<file path="src/rtl/kasumi_key_schedule_if.sv">
// kasumi_key_schedule_if: key intake and round-subkey handshake bundle for the KASUMI key scheduler.
interface kasumi_key_schedule_if;
    logic         key_valid;
    logic         key_ready;
    logic [127:0] key;
    logic         sk_valid;
    logic         sk_ready;
    logic [2:0]   sk_round;
    logic [15:0]  kl1, kl2, ko1, ko2, ko3, ki1, ki2, ki3;
    logic         done;

    modport master (
        output key_valid, key, sk_ready,
        input  key_ready, sk_valid, sk_round, kl1, kl2, ko1, ko2, ko3, ki1, ki2, ki3, done
    );
    modport slave (
        input  key_valid, key, sk_ready,
        output key_ready, sk_valid, sk_round, kl1, kl2, ko1, ko2, ko3, ki1, ki2, ki3, done
    );
endinterface

</file>
<file path="src/rtl/kasumi_key_schedule.sv">
// kasumi_key_schedule: emits ROUNDS KASUMI subkey sets per key from rotating K/K' word registers.
module kasumi_key_schedule #(
    parameter int             ROUNDS    = 8,
    parameter logic [127:0]   KEY_CONST = 128'h0123456789ABCDEFFEDCBA9876543210
) (
    input logic                  clk,
    input logic                  rst,
    kasumi_key_schedule_if.slave bus
);
    typedef enum logic {IDLE, RUN} state_t;

    state_t      state, state_next;
    logic [15:0] k [8];
    logic [15:0] kp [8];
    logic [15:0] src [8];
    logic [15:0] srcp [8];
    logic        accept, advance, last;

    function automatic logic [15:0] rol(input logic [15:0] w, input int n);
        return 16'({w, w} >> (16 - n));
    endfunction

    assign accept  = state == IDLE && bus.key_valid;
    assign advance = state == RUN && bus.sk_ready;
    assign last    = bus.sk_round == 3'(ROUNDS - 1);

    // src[0] is always K_i of the set about to be registered: fresh key in IDLE, rotated regs in RUN
    always_comb begin
        for (int j = 0; j < 8; j++) begin
            src[j]  = state == IDLE ? bus.key[127-16*j -: 16] : k[3'(j + 1)];
            srcp[j] = state == IDLE ? bus.key[127-16*j -: 16] ^ KEY_CONST[127-16*j -: 16] : kp[3'(j + 1)];
        end
    end

    always_comb begin
        state_next    = accept ? RUN : (advance && last) ? IDLE : state;
        bus.key_ready = state == IDLE;
        bus.sk_valid  = state == RUN;
    end

    always_ff @(posedge clk) begin
        if (rst) begin
            state        <= IDLE;
            bus.done     <= 1'b0;
            bus.sk_round <= '0;
            bus.kl1      <= '0;
            bus.kl2      <= '0;
            bus.ko1      <= '0;
            bus.ko2      <= '0;
            bus.ko3      <= '0;
            bus.ki1      <= '0;
            bus.ki2      <= '0;
            bus.ki3      <= '0;
            for (int j = 0; j < 8; j++) begin
                k[j]  <= '0;
                kp[j] <= '0;
            end
        end else begin
            state    <= state_next;
            bus.done <= advance && last;
            if (accept || (advance && !last)) begin
                k            <= src;
                kp           <= srcp;
                bus.sk_round <= accept ? 3'd0 : bus.sk_round + 3'd1;
                bus.kl1      <= rol(src[0], 1);
                bus.kl2      <= srcp[2];
                bus.ko1      <= rol(src[1], 5);
                bus.ko2      <= rol(src[5], 8);
                bus.ko3      <= rol(src[6], 13);
                bus.ki1      <= srcp[4];
                bus.ki2      <= srcp[3];
                bus.ki3      <= srcp[7];
            end
        end
    end
endmodule

</file>
<file path="src/flat_wrapper.sv">
// flat-port wrapper written by rule: the top's interface ports become plain ports
module kasumi_key_schedule_flat 
#(
    parameter int             ROUNDS    = 8,
    parameter logic [127:0]   KEY_CONST = 128'h0123456789ABCDEFFEDCBA9876543210
)
  (clk, rst, bus_key_valid, bus_key, bus_sk_ready, bus_key_ready, bus_sk_valid, bus_sk_round, bus_kl1, bus_kl2, bus_ko1, bus_ko2, bus_ko3, bus_ki1, bus_ki2, bus_ki3, bus_done);
  kasumi_key_schedule_if bus_i ();
  input logic clk;
  input logic rst;
  input wire logic [$bits(bus_i.key_valid)-1:0] bus_key_valid;
  input wire logic [$bits(bus_i.key)-1:0] bus_key;
  input wire logic [$bits(bus_i.sk_ready)-1:0] bus_sk_ready;
  output wire logic [$bits(bus_i.key_ready)-1:0] bus_key_ready;
  output wire logic [$bits(bus_i.sk_valid)-1:0] bus_sk_valid;
  output wire logic [$bits(bus_i.sk_round)-1:0] bus_sk_round;
  output wire logic [$bits(bus_i.kl1)-1:0] bus_kl1;
  output wire logic [$bits(bus_i.kl2)-1:0] bus_kl2;
  output wire logic [$bits(bus_i.ko1)-1:0] bus_ko1;
  output wire logic [$bits(bus_i.ko2)-1:0] bus_ko2;
  output wire logic [$bits(bus_i.ko3)-1:0] bus_ko3;
  output wire logic [$bits(bus_i.ki1)-1:0] bus_ki1;
  output wire logic [$bits(bus_i.ki2)-1:0] bus_ki2;
  output wire logic [$bits(bus_i.ki3)-1:0] bus_ki3;
  output wire logic [$bits(bus_i.done)-1:0] bus_done;
  assign bus_i.key_valid = bus_key_valid;
  assign bus_i.key = bus_key;
  assign bus_i.sk_ready = bus_sk_ready;
  assign bus_key_ready = bus_i.key_ready;
  assign bus_sk_valid = bus_i.sk_valid;
  assign bus_sk_round = bus_i.sk_round;
  assign bus_kl1 = bus_i.kl1;
  assign bus_kl2 = bus_i.kl2;
  assign bus_ko1 = bus_i.ko1;
  assign bus_ko2 = bus_i.ko2;
  assign bus_ko3 = bus_i.ko3;
  assign bus_ki1 = bus_i.ki1;
  assign bus_ki2 = bus_i.ki2;
  assign bus_ki3 = bus_i.ki3;
  assign bus_done = bus_i.done;
  kasumi_key_schedule #(.ROUNDS(ROUNDS), .KEY_CONST(KEY_CONST)) u_core (.clk(clk), .rst(rst), .bus(bus_i));
endmodule
</file>
<file path="config.mk">
export PLATFORM = ihp-sg13g2
export DESIGN_NAME = kasumi_key_schedule_flat
export DESIGN_NICKNAME = d
export VERILOG_FILES = /design/src/rtl/kasumi_key_schedule_if.sv /design/src/rtl/kasumi_key_schedule.sv /design/src/flat_wrapper.sv
export SDC_FILE = /design/constraint.sdc
export NUM_CORES = 1
export LEC_CHECK = 0
export BUFFER_PORTS_ARGS = -buffer_cell sg13g2_buf_2
export CAP_MARGIN = 15
export CORE_ASPECT_RATIO = 1.1
export CORE_MARGIN = 17
export CORE_UTILIZATION = 40
export CTS_BUF_LIST = sg13g2_buf_8
export DETAILED_ROUTE_END_ITERATION = 6
export PLACE_DENSITY = 0.67
export SLEW_MARGIN = 15
export SYNTH_ARGS = -nofsm -noshare
export SYNTH_HDL_FRONTEND = slang
export SYNTH_SLANG_ARGS = --single-unit
</file>
<file path="constraint.sdc">
create_clock -name clk -period 1.6 [get_ports clk]
set_clock_uncertainty 0.15 [all_clocks]
set_input_delay 0.08 -clock clk [delete_from_list [all_inputs] [get_ports clk]]
set_output_delay 0.08 -clock clk [all_outputs]
set_load 0.02 [all_outputs]
</file>
==> flow_results.xml, run 1 <==
<?xml version="1.0" encoding="UTF-8"?>
<metrics>
  <group name="synthesis">
    <metric name="synth_seq_cells" unit="">181</metric>
    <metric name="cell_accounting_for_the_most_synthesized_area" unit="">dfrbpq_1</metric>
    <metric name="syn-mean-instance-area" unit="µm²">17.44</metric>
    <metric name="synthesis.yosys.warnings" unit="">1</metric>
    <metric name="mappedNetlistArea" unit="µm²">18190</metric>
    <metric name="top_area_cell_type_share_of_the_netlist_area" unit="">0.4875</metric>
    <metric name="synth.top_cells.by_area" unit="">dfrbpq_1 49%, mux2_1 15%, nor2b_1 10%, a21oi_1 5.2%, buf_1 4.1%</metric>
    <metric name="syn-instance-count" unit="">1043</metric>
    <metric name="synth_sequential_area_ratio" unit="">0.4875</metric>
    <metric name="synthDistinctLibCells" unit="">24</metric>
  </group>
  <group name="sta">
    <metric name="final_hold_viol_count" unit="">0</metric>
    <metric name="relSlewSlack" unit="">0.9143</metric>
    <metric name="setup_slack" unit="ns">0.1238</metric>
    <metric name="timing.final.max_slew_violations" unit="">0</metric>
    <metric name="timing.setup.tns" unit="ns">0</metric>
    <metric name="drv_fanout" unit="">1</metric>
    <metric name="slew_of_the_pin_with_the_lowest_slew_margin" unit="ns">0.2149</metric>
    <metric name="post-route-period-util" unit="">0.9226</metric>
    <metric name="finalCriticalPeriod" unit="ns">1.476</metric>
    <metric name="achievable-frequency" unit="GHz">0.6774</metric>
    <metric name="worst_hold_slack" unit="ns">0.1425</metric>
    <metric name="final-setup-viol-count" unit="">0</metric>
  </group>
  <group name="setup_path">
    <metric name="critPathSlowestCell" unit="">dfrbpq_1</metric>
    <metric name="end_kind" unit="">flop</metric>
    <metric name="setup.worst_path.class" unit="">reg2reg</metric>
    <metric name="cpPeakStageDelay" unit="ns">0.26</metric>
    <metric name="worst_ep_required_time" unit="ns">1.63</metric>
    <metric name="timing.reg2reg.worst_path_depth" unit="">7</metric>
    <metric name="critical_path.most_common_cell" unit="">buf_1</metric>
    <metric name="path_max_fanout" unit="">8</metric>
    <metric name="crit_path_cell_trace" unit="">buf_2 -&gt; buf_1 -&gt; buf_1 -&gt; buf_1 -&gt; nand2b_1 -&gt; nand4_1 -&gt; a21oi_1</metric>
    <metric name="critical-path-top-delay-family" unit="">buffers and inverters</metric>
    <metric name="crit_path_start_kind" unit="">flop</metric>
    <metric name="worst-endpoint-arrival" unit="ns">1.51</metric>
    <metric name="critPathBufInv" unit="">4</metric>
    <metric name="crit_cells" unit="">7</metric>
  </group>
  <group name="clock_network">
    <metric name="post_cts_resize_count" unit="">0</metric>
    <metric name="tritoncts" unit="">built</metric>
    <metric name="ctsRootBufferMaster" unit="">buf_8</metric>
    <metric name="largest_buffer_count_on_any_clock_path" unit="">3</metric>
    <metric name="h-tree-depth" unit="">5</metric>
    <metric name="clock_sink_count" unit="">181</metric>
    <metric name="worstSkewPairLatency" unit="ns">0.31</metric>
    <metric name="cts-buffers-inserted" unit="">49</metric>
    <metric name="cts.clk_slew.worst_paths" unit="ns">0.03</metric>
  </group>
  <group name="die">
    <metric name="fp.dieW" unit="µm">237.3</metric>
    <metric name="std_cell_rows" unit="">58</metric>
    <metric name="coreArea" unit="µm²">44410</metric>
    <metric name="die_height" unit="µm">257.6</metric>
    <metric name="start_util" unit="">0.4095</metric>
    <metric name="num_tap_cells" unit="">0</metric>
    <metric name="io_pins" unit="">266</metric>
    <metric name="die_area" unit="µm²">61140</metric>
  </group>
  <group name="global_route">
    <metric name="first_global_vias" unit="">9088</metric>
    <metric name="grt_antenna_before_repair" unit="">0</metric>
    <metric name="grt_overflow_total" unit="">0</metric>
    <metric name="overall_global_routing_resource_usage" unit="">0.08791</metric>
    <metric name="grt_max_degree" unit="">17</metric>
    <metric name="grt_pass1_wl" unit="mm">61.96</metric>
  </group>
  <group name="detailed_routing">
    <metric name="via_count" unit="">8440</metric>
    <metric name="wirelength" unit="mm">41.35</metric>
    <metric name="postRouteAntennaNets" unit="">0</metric>
    <metric name="drt-pass1-iter-count" unit="">4</metric>
    <metric name="metal2Wirelength" unit="mm">22.37</metric>
    <metric name="routed-wl-metal4" unit="µm">496</metric>
    <metric name="drc_errors" unit="">0</metric>
    <metric name="detail_route_metal3_wl" unit="mm">18.48</metric>
    <metric name="avgViaCountPerCell" unit="">5.036</metric>
    <metric name="dr.first_iter.drc_count" unit="">340</metric>
    <metric name="wl_per_cell" unit="µm">24.67</metric>
  </group>
  <group name="layout">
    <metric name="nNetsFinal" unit="">1799</metric>
    <metric name="final_layout_size_suffix_gt1_frac" unit="">0.2047</metric>
    <metric name="instances_no_fill" unit="">1676</metric>
    <metric name="antenna_cells" unit="">0</metric>
    <metric name="area_delta_synth_final" unit="%">38.12</metric>
  </group>
  <group name="placed_design">
    <metric name="placed_cells_incl_taps" unit="">1484</metric>
    <metric name="place.detailed.hpwl" unit="mm">31.97</metric>
    <metric name="dp_worst_slack" unit="ns">0.08435</metric>
    <metric name="placer_s_final_routability_congestion_estimate" unit="">0.5718</metric>
    <metric name="place.port_buffers" unit="">265</metric>
  </group>
  <group name="power">
    <metric name="seqPwrFrac" unit="">0.558</metric>
    <metric name="net-switching-power" unit="mW">2.186</metric>
    <metric name="p_clk_frac" unit="">0.300</metric>
    <metric name="vdd_ir_drop_max" unit="V">0.009864</metric>
    <metric name="p_leak" unit="nW">1388</metric>
    <metric name="switching_share" unit="">0.1830</metric>
    <metric name="combPwrFrac" unit="">0.143</metric>
    <metric name="power.internal" unit="mW">9.759</metric>
    <metric name="power.density" unit="nW/µm²">475.5</metric>
  </group>
  <group name="worst_hold_path">
    <metric name="timing.hold.worst.class" unit="">reg2reg</metric>
    <metric name="timing.hold.worst_path_depth" unit="">2</metric>
  </group>
  <group name="run_status">
    <metric name="failed_checks" unit="">fanout limit</metric>
    <metric name="run_status" unit="">complete, but fails checks</metric>
  </group>
  <group name="run">
    <metric name="number_of_max_capacitance_violations_reported" unit="">0</metric>
  </group>
</metrics>
==> state kept, by name, indices dropped and copies added, names as in the netlist <==
signal and cells:
u_core.k 43, u_core.kp 32, u_core.bus.ki1 16, u_core.bus.ki3 16, u_core.bus.ko2 16, u_core.bus.ko3 16
u_core.bus.ki2 12, u_core.bus.kl1 12, u_core.bus.kl2 12, u_core.bus.sk_round 3, u_core.bus.done 1, u_core.bus.ko1 1
u_core.bus.sk_valid 1
==> logic make-up after synthesis <==
group	after synthesis	synth area share
simple gates	434	0.2126
flops	181	0.4875
mux	153	0.1526
buf+inv	153	0.08340
compound gates	121	0.06345
other cells	1	0.0003990
==> repair_timing <==
| action | 4_1_cts | 5_1_grt |
|---|---|---|
| hold buffers | 131 | 0 |
| endpoints found under the hold margin | 181 | 0 |
| setup buffers | 0 | 1 |
| endpoints found under the setup margin | 0 | 38 |
==> cell type report <==
class | instances | area [µm²]
fillers | 2402 | 19290
flip-flops and latches | 181 | 8867
multi-input cells | 708 | 7796
repair buffers | 529 | 5835
tie cells | 181 | 1314
clock buffers | 49 | 1156
inverters | 17 | 92.53
clock inverters | 11 | 59.88
==> metrics by stage <==
step                      cell area (µm²)  utilization  power [mW]
after CTS                           25110       0.5655       12.02
final                               25120       0.5657       11.95
after detailed placement            21760       0.4899       8.207
after global placement              21740       0.4895       8.184
after floorplan                     19490            -       7.732
after global routing                25120       0.5657       12.38
==> cell usage after synthesis <==
cell	instances
nor2b_1	205
dfrbpq_1	181
mux2_1	153
a21oi_1	105
buf_1	103
nand2_1	81
nand2b_1	80
and3_1	20
inv_1	17
nor2_1	15
a21o_1	14
buf_2	14
nand4_1	13
nor3_1	12
buf_16	8
buf_4	8
or2_1	4
buf_8	3
nand3_1	2
a221oi_1	1
and4_1	1
nand2_2	1
o21ai_1	1
tiehi	1
==> layer usage <==
metal | vias up | global-route usage | share of wire
Metal3 | 110 | 0.1407 | 0.45
Metal1 | 4607 | - | -
Metal4 | 2 | 0.0004932 | 0.012
Metal5 | - | 0 | 0.000073
Metal2 | 3721 | 0.2177 | 0.54
==> final timing paths <==
path                            start                 to  slack (ns)
hold / removal      u_core.bus.ki1[6]  u_core.bus.ki1[6]        0.14
hold reg to reg     u_core.bus.ki1[6]  u_core.bus.ki1[6]        0.14
setup reg to reg  u_core.bus.sk_valid     u_core.kp[113]        0.12
setup / recovery  u_core.bus.sk_valid     u_core.kp[113]        0.12
==> cells in the final DEF, fill, tap and decap left out <==
cell	instances
or2_1	4
nand2b_1	80
and4_1	1
nand2_1	81
a21oi_1	105
nand3_1	2
buf_1	105
a221oi_1	1
dlygate4sd3_1	131
buf_2	274
buf_8	68
o21ai_1	1
nor2b_1	205
nand4_1	13
dfrbpq_1	181
nand2_2	1
inv_1	28
mux2_1	153
a21o_1	14
and3_1	20
nor3_1	12
tiehi	181
nor2_1	15
==> power by group through the flow <==
stage	clock, mW	combinational (mW)	sequential [mW]
finish	3.58	1.70	6.66
global route	3.86	1.84	6.69
CTS	3.66	1.70	6.66
detailed placement	0	1.49	6.72
global placement	0	1.47	6.71
floorplan	0	0.998	6.73
==> tightest hold or removal path: cells and delay by family (launching register included) <==
family / cells / cell delay, ns
AOI/OAI and AO/OA: 1 / 0.05
DFF: 1 / 0.18
and+or+nand+nor: 1 / 0.04
Power figures use the tool's default switching activity.
==> inputs of run 2 (changes only) <==
- CORE_MARGIN: 17 -> 20
==> flow_results.xml, run 2 (synthesis gave the netlist of run 1 again) <==
<?xml version="1.0" encoding="UTF-8"?>
<metrics>
  <group name="clock_network">
    <metric name="h-tree-depth" unit="">5</metric>
    <metric name="cts_setup_buffers" unit="">0</metric>
    <metric name="post_cts_resize_count" unit="">0</metric>
    <metric name="cts.clk_slew.worst_paths" unit="ns">0.03</metric>
    <metric name="ctsRootBufferMaster" unit="">buf_8</metric>
    <metric name="worstSkewPairLatency" unit="ns">0.31</metric>
    <metric name="tritoncts" unit="">built</metric>
    <metric name="largest_buffer_count_on_any_clock_path" unit="">3</metric>
    <metric name="cts-buffers-inserted" unit="">49</metric>
    <metric name="cts_hold_buffers" unit="">130</metric>
    <metric name="clock_sink_count" unit="">181</metric>
  </group>
  <group name="sta">
    <metric name="relSlewSlack" unit="">0.9030</metric>
    <metric name="timing.setup.tns" unit="ns">0</metric>
    <metric name="post-route-period-util" unit="">0.9044</metric>
    <metric name="achievable-frequency" unit="GHz">0.6910</metric>
    <metric name="final-setup-viol-count" unit="">0</metric>
    <metric name="drv_fanout" unit="">1</metric>
    <metric name="timing.final.max_slew_violations" unit="">0</metric>
    <metric name="final_hold_viol_count" unit="">0</metric>
    <metric name="slew_of_the_pin_with_the_lowest_slew_margin" unit="ns">0.2431</metric>
    <metric name="finalCriticalPeriod" unit="ns">1.447</metric>
    <metric name="unrepaired_setup_endpoints_after_global_routing" unit="">false</metric>
  </group>
  <group name="worst_hold_path">
    <metric name="timing.hold.worst_path_depth" unit="">4</metric>
    <metric name="timing.hold.worst.class" unit="">in2reg</metric>
    <metric name="holdPathEnd" unit="">u_core.bus.kl2[0]</metric>
    <metric name="min_from" unit="">rst</metric>
  </group>
  <group name="detailed_routing">
    <metric name="metal2Wirelength" unit="mm">22.59</metric>
    <metric name="drc_errors" unit="">0</metric>
    <metric name="postRouteAntennaNets" unit="">0</metric>
    <metric name="drt-pass1-iter-count" unit="">4</metric>
    <metric name="routed-wl-metal4" unit="µm">722</metric>
    <metric name="detail_route_metal3_wl" unit="mm">18.97</metric>
    <metric name="dr.first_iter.drc_count" unit="">327</metric>
    <metric name="wirelength" unit="mm">42.28</metric>
    <metric name="avgViaCountPerCell" unit="">5.010</metric>
    <metric name="wl_per_cell" unit="µm">25.26</metric>
    <metric name="via_count" unit="">8387</metric>
  </group>
  <group name="run_status">
    <metric name="failed_checks" unit="">fanout limit</metric>
    <metric name="run_status" unit="">complete, but fails checks</metric>
  </group>
  <group name="setup_path">
    <metric name="crit_path_start_kind" unit="">flop</metric>
    <metric name="reg2reg_setup_slack" unit="ns">0.15</metric>
    <metric name="critical_path.reg2reg.startpoint" unit="">u_core.bus.sk_valid</metric>
    <metric name="timing.reg2reg.worst_path_depth" unit="">7</metric>
    <metric name="path_max_fanout" unit="">8</metric>
    <metric name="setup.worst_path.class" unit="">reg2reg</metric>
    <metric name="worst-endpoint-arrival" unit="ns">1.48</metric>
    <metric name="worst_ep_required_time" unit="ns">1.64</metric>
    <metric name="rr_endpoint" unit="">u_core.bus.kl1[0]</metric>
    <metric name="end_kind" unit="">flop</metric>
  </group>
  <group name="layout">
    <metric name="final.fill_count" unit="">2419</metric>
    <metric name="registers.top_by_ff_count" unit="">u_core.k</metric>
    <metric name="antenna_cells" unit="">0</metric>
    <metric name="finalCoreUtilization" unit="">0.5621</metric>
    <metric name="largest_registers_in_the_final_layout" unit="">u_core.k: 43 flops, u_core.kp: 32 flops</metric>
    <metric name="area_delta_synth_final" unit="%">37.57</metric>
    <metric name="max_reg_flops" unit="">43</metric>
    <metric name="layout_commonest_cell" unit="">buf_2</metric>
    <metric name="final_layout_size_suffix_gt1_frac" unit="">0.2037</metric>
    <metric name="layout.cells.most_common_list" unit="">272 x buf_2, 205 x nor2b_1, 181 x dfrbpq_1, 181 x tiehi, 153 x mux2_1</metric>
    <metric name="nNetsFinal" unit="">1797</metric>
  </group>
  <group name="die">
    <metric name="coreArea" unit="µm²">44510</metric>
    <metric name="start_util" unit="">0.4086</metric>
    <metric name="io_pins" unit="">266</metric>
    <metric name="die_area" unit="µm²">64150</metric>
    <metric name="std_cell_rows" unit="">58</metric>
    <metric name="die_height" unit="µm">263.6</metric>
    <metric name="fp.dieW" unit="µm">243.3</metric>
    <metric name="num_tap_cells" unit="">0</metric>
  </group>
  <group name="global_route">
    <metric name="grt_max_degree" unit="">17</metric>
    <metric name="overall_global_routing_resource_usage" unit="">0.08608</metric>
    <metric name="first_global_vias" unit="">8955</metric>
    <metric name="grt_pass1_wl" unit="mm">63.39</metric>
    <metric name="grt_overflow_total" unit="">0</metric>
    <metric name="grt_antenna_before_repair" unit="">0</metric>
  </group>
  <group name="power">
    <metric name="p_leak" unit="nW">1398</metric>
    <metric name="power.density" unit="nW/µm²">477.9</metric>
    <metric name="vdd_ir_drop_max" unit="V">0.008170</metric>
  </group>
  <group name="placed_design">
    <metric name="placer_s_final_routability_congestion_estimate" unit="">0.5839</metric>
    <metric name="place.detailed.hpwl" unit="mm">32.58</metric>
    <metric name="place.port_buffers" unit="">265</metric>
  </group>
  <group name="run">
    <metric name="number_of_max_capacitance_violations_reported" unit="">0</metric>
  </group>
</metrics>
run 2: cell types whose count changed in the layout (fill, tap and decap cells not counted), sizes merged:
cell         before  now
dlygate4sd3     131  130
buf             447  446
run 2: critical path: stages, from the launching register on:
cell and delay (ns):
dfrbpq_1 0.27, buf_8 0.14, buf_1 0.13, buf_1 0.16, buf_1 0.18, nand2b_1 0.11, a21oi_1 0.07, mux2_1 0.12
run 2: report_power, final:
part | internal [mW] | switching [mW] | total, mW
Combinational | 0.949 | 0.731 | 1.68
Clock | 2.26 | 1.35 | 3.62
Sequential | 6.53 | 0.134 | 6.66
Total | 9.74 | 2.22 | 12.0
run 2: per-layer routing:
layer	global-route usage	share of wire
Metal2	0.2150	0.53
Metal3	0.1363	0.45
Metal4	0.001089	0.017
Metal5	0	0
run 2: area by class of cell:
cell class | instances | area [µm²] | share of cell area
tie cells | 181 | 1314 | 0.05250
flip-flops and latches | 181 | 8867 | 0.3544
clock buffers | 49 | 1156 | 0.04619
repair buffers | 527 | 5735 | 0.2292
multi-input cells | 708 | 7796 | 0.3116
clock inverters | 11 | 59.88 | 0.002393
inverters | 17 | 92.53 | 0.003698
run 2: through the flow:
stage	hold slack [ns]	cell area, µm²	worst slack (ns)	std cells	total power, mW
after floorplan	0.05107	19490	0.3059	1223	7.732
after global placement	0.1271	21680	0.2110	1484	8.170
after global routing	0.1349	25020	0.02744	1674	12.38
after CTS	0.1117	25020	0.1460	1674	12.03
final	0.1173	25020	0.1529	1674	11.96
after detailed placement	0.1322	21680	0.1643	1484	8.189
run 2: how the worst max path moves through the flow:
stage,start,end,slack [ns],cells past startpoint
finish,u_core.bus.sk_valid,u_core.bus.kl1[0],0.15,7
global route,u_core.bus.sk_valid,u_core.kp[121],0.03,7
CTS,u_core.bus.sk_valid,u_core.kp[121],0.15,7
detailed placement,u_core.bus.sk_valid,u_core.kp[121],0.16,7
global placement,u_core.bus.sk_valid,u_core.kp[121],0.21,7
floorplan,u_core.bus.sk_valid,u_core.k[102],0.31,8
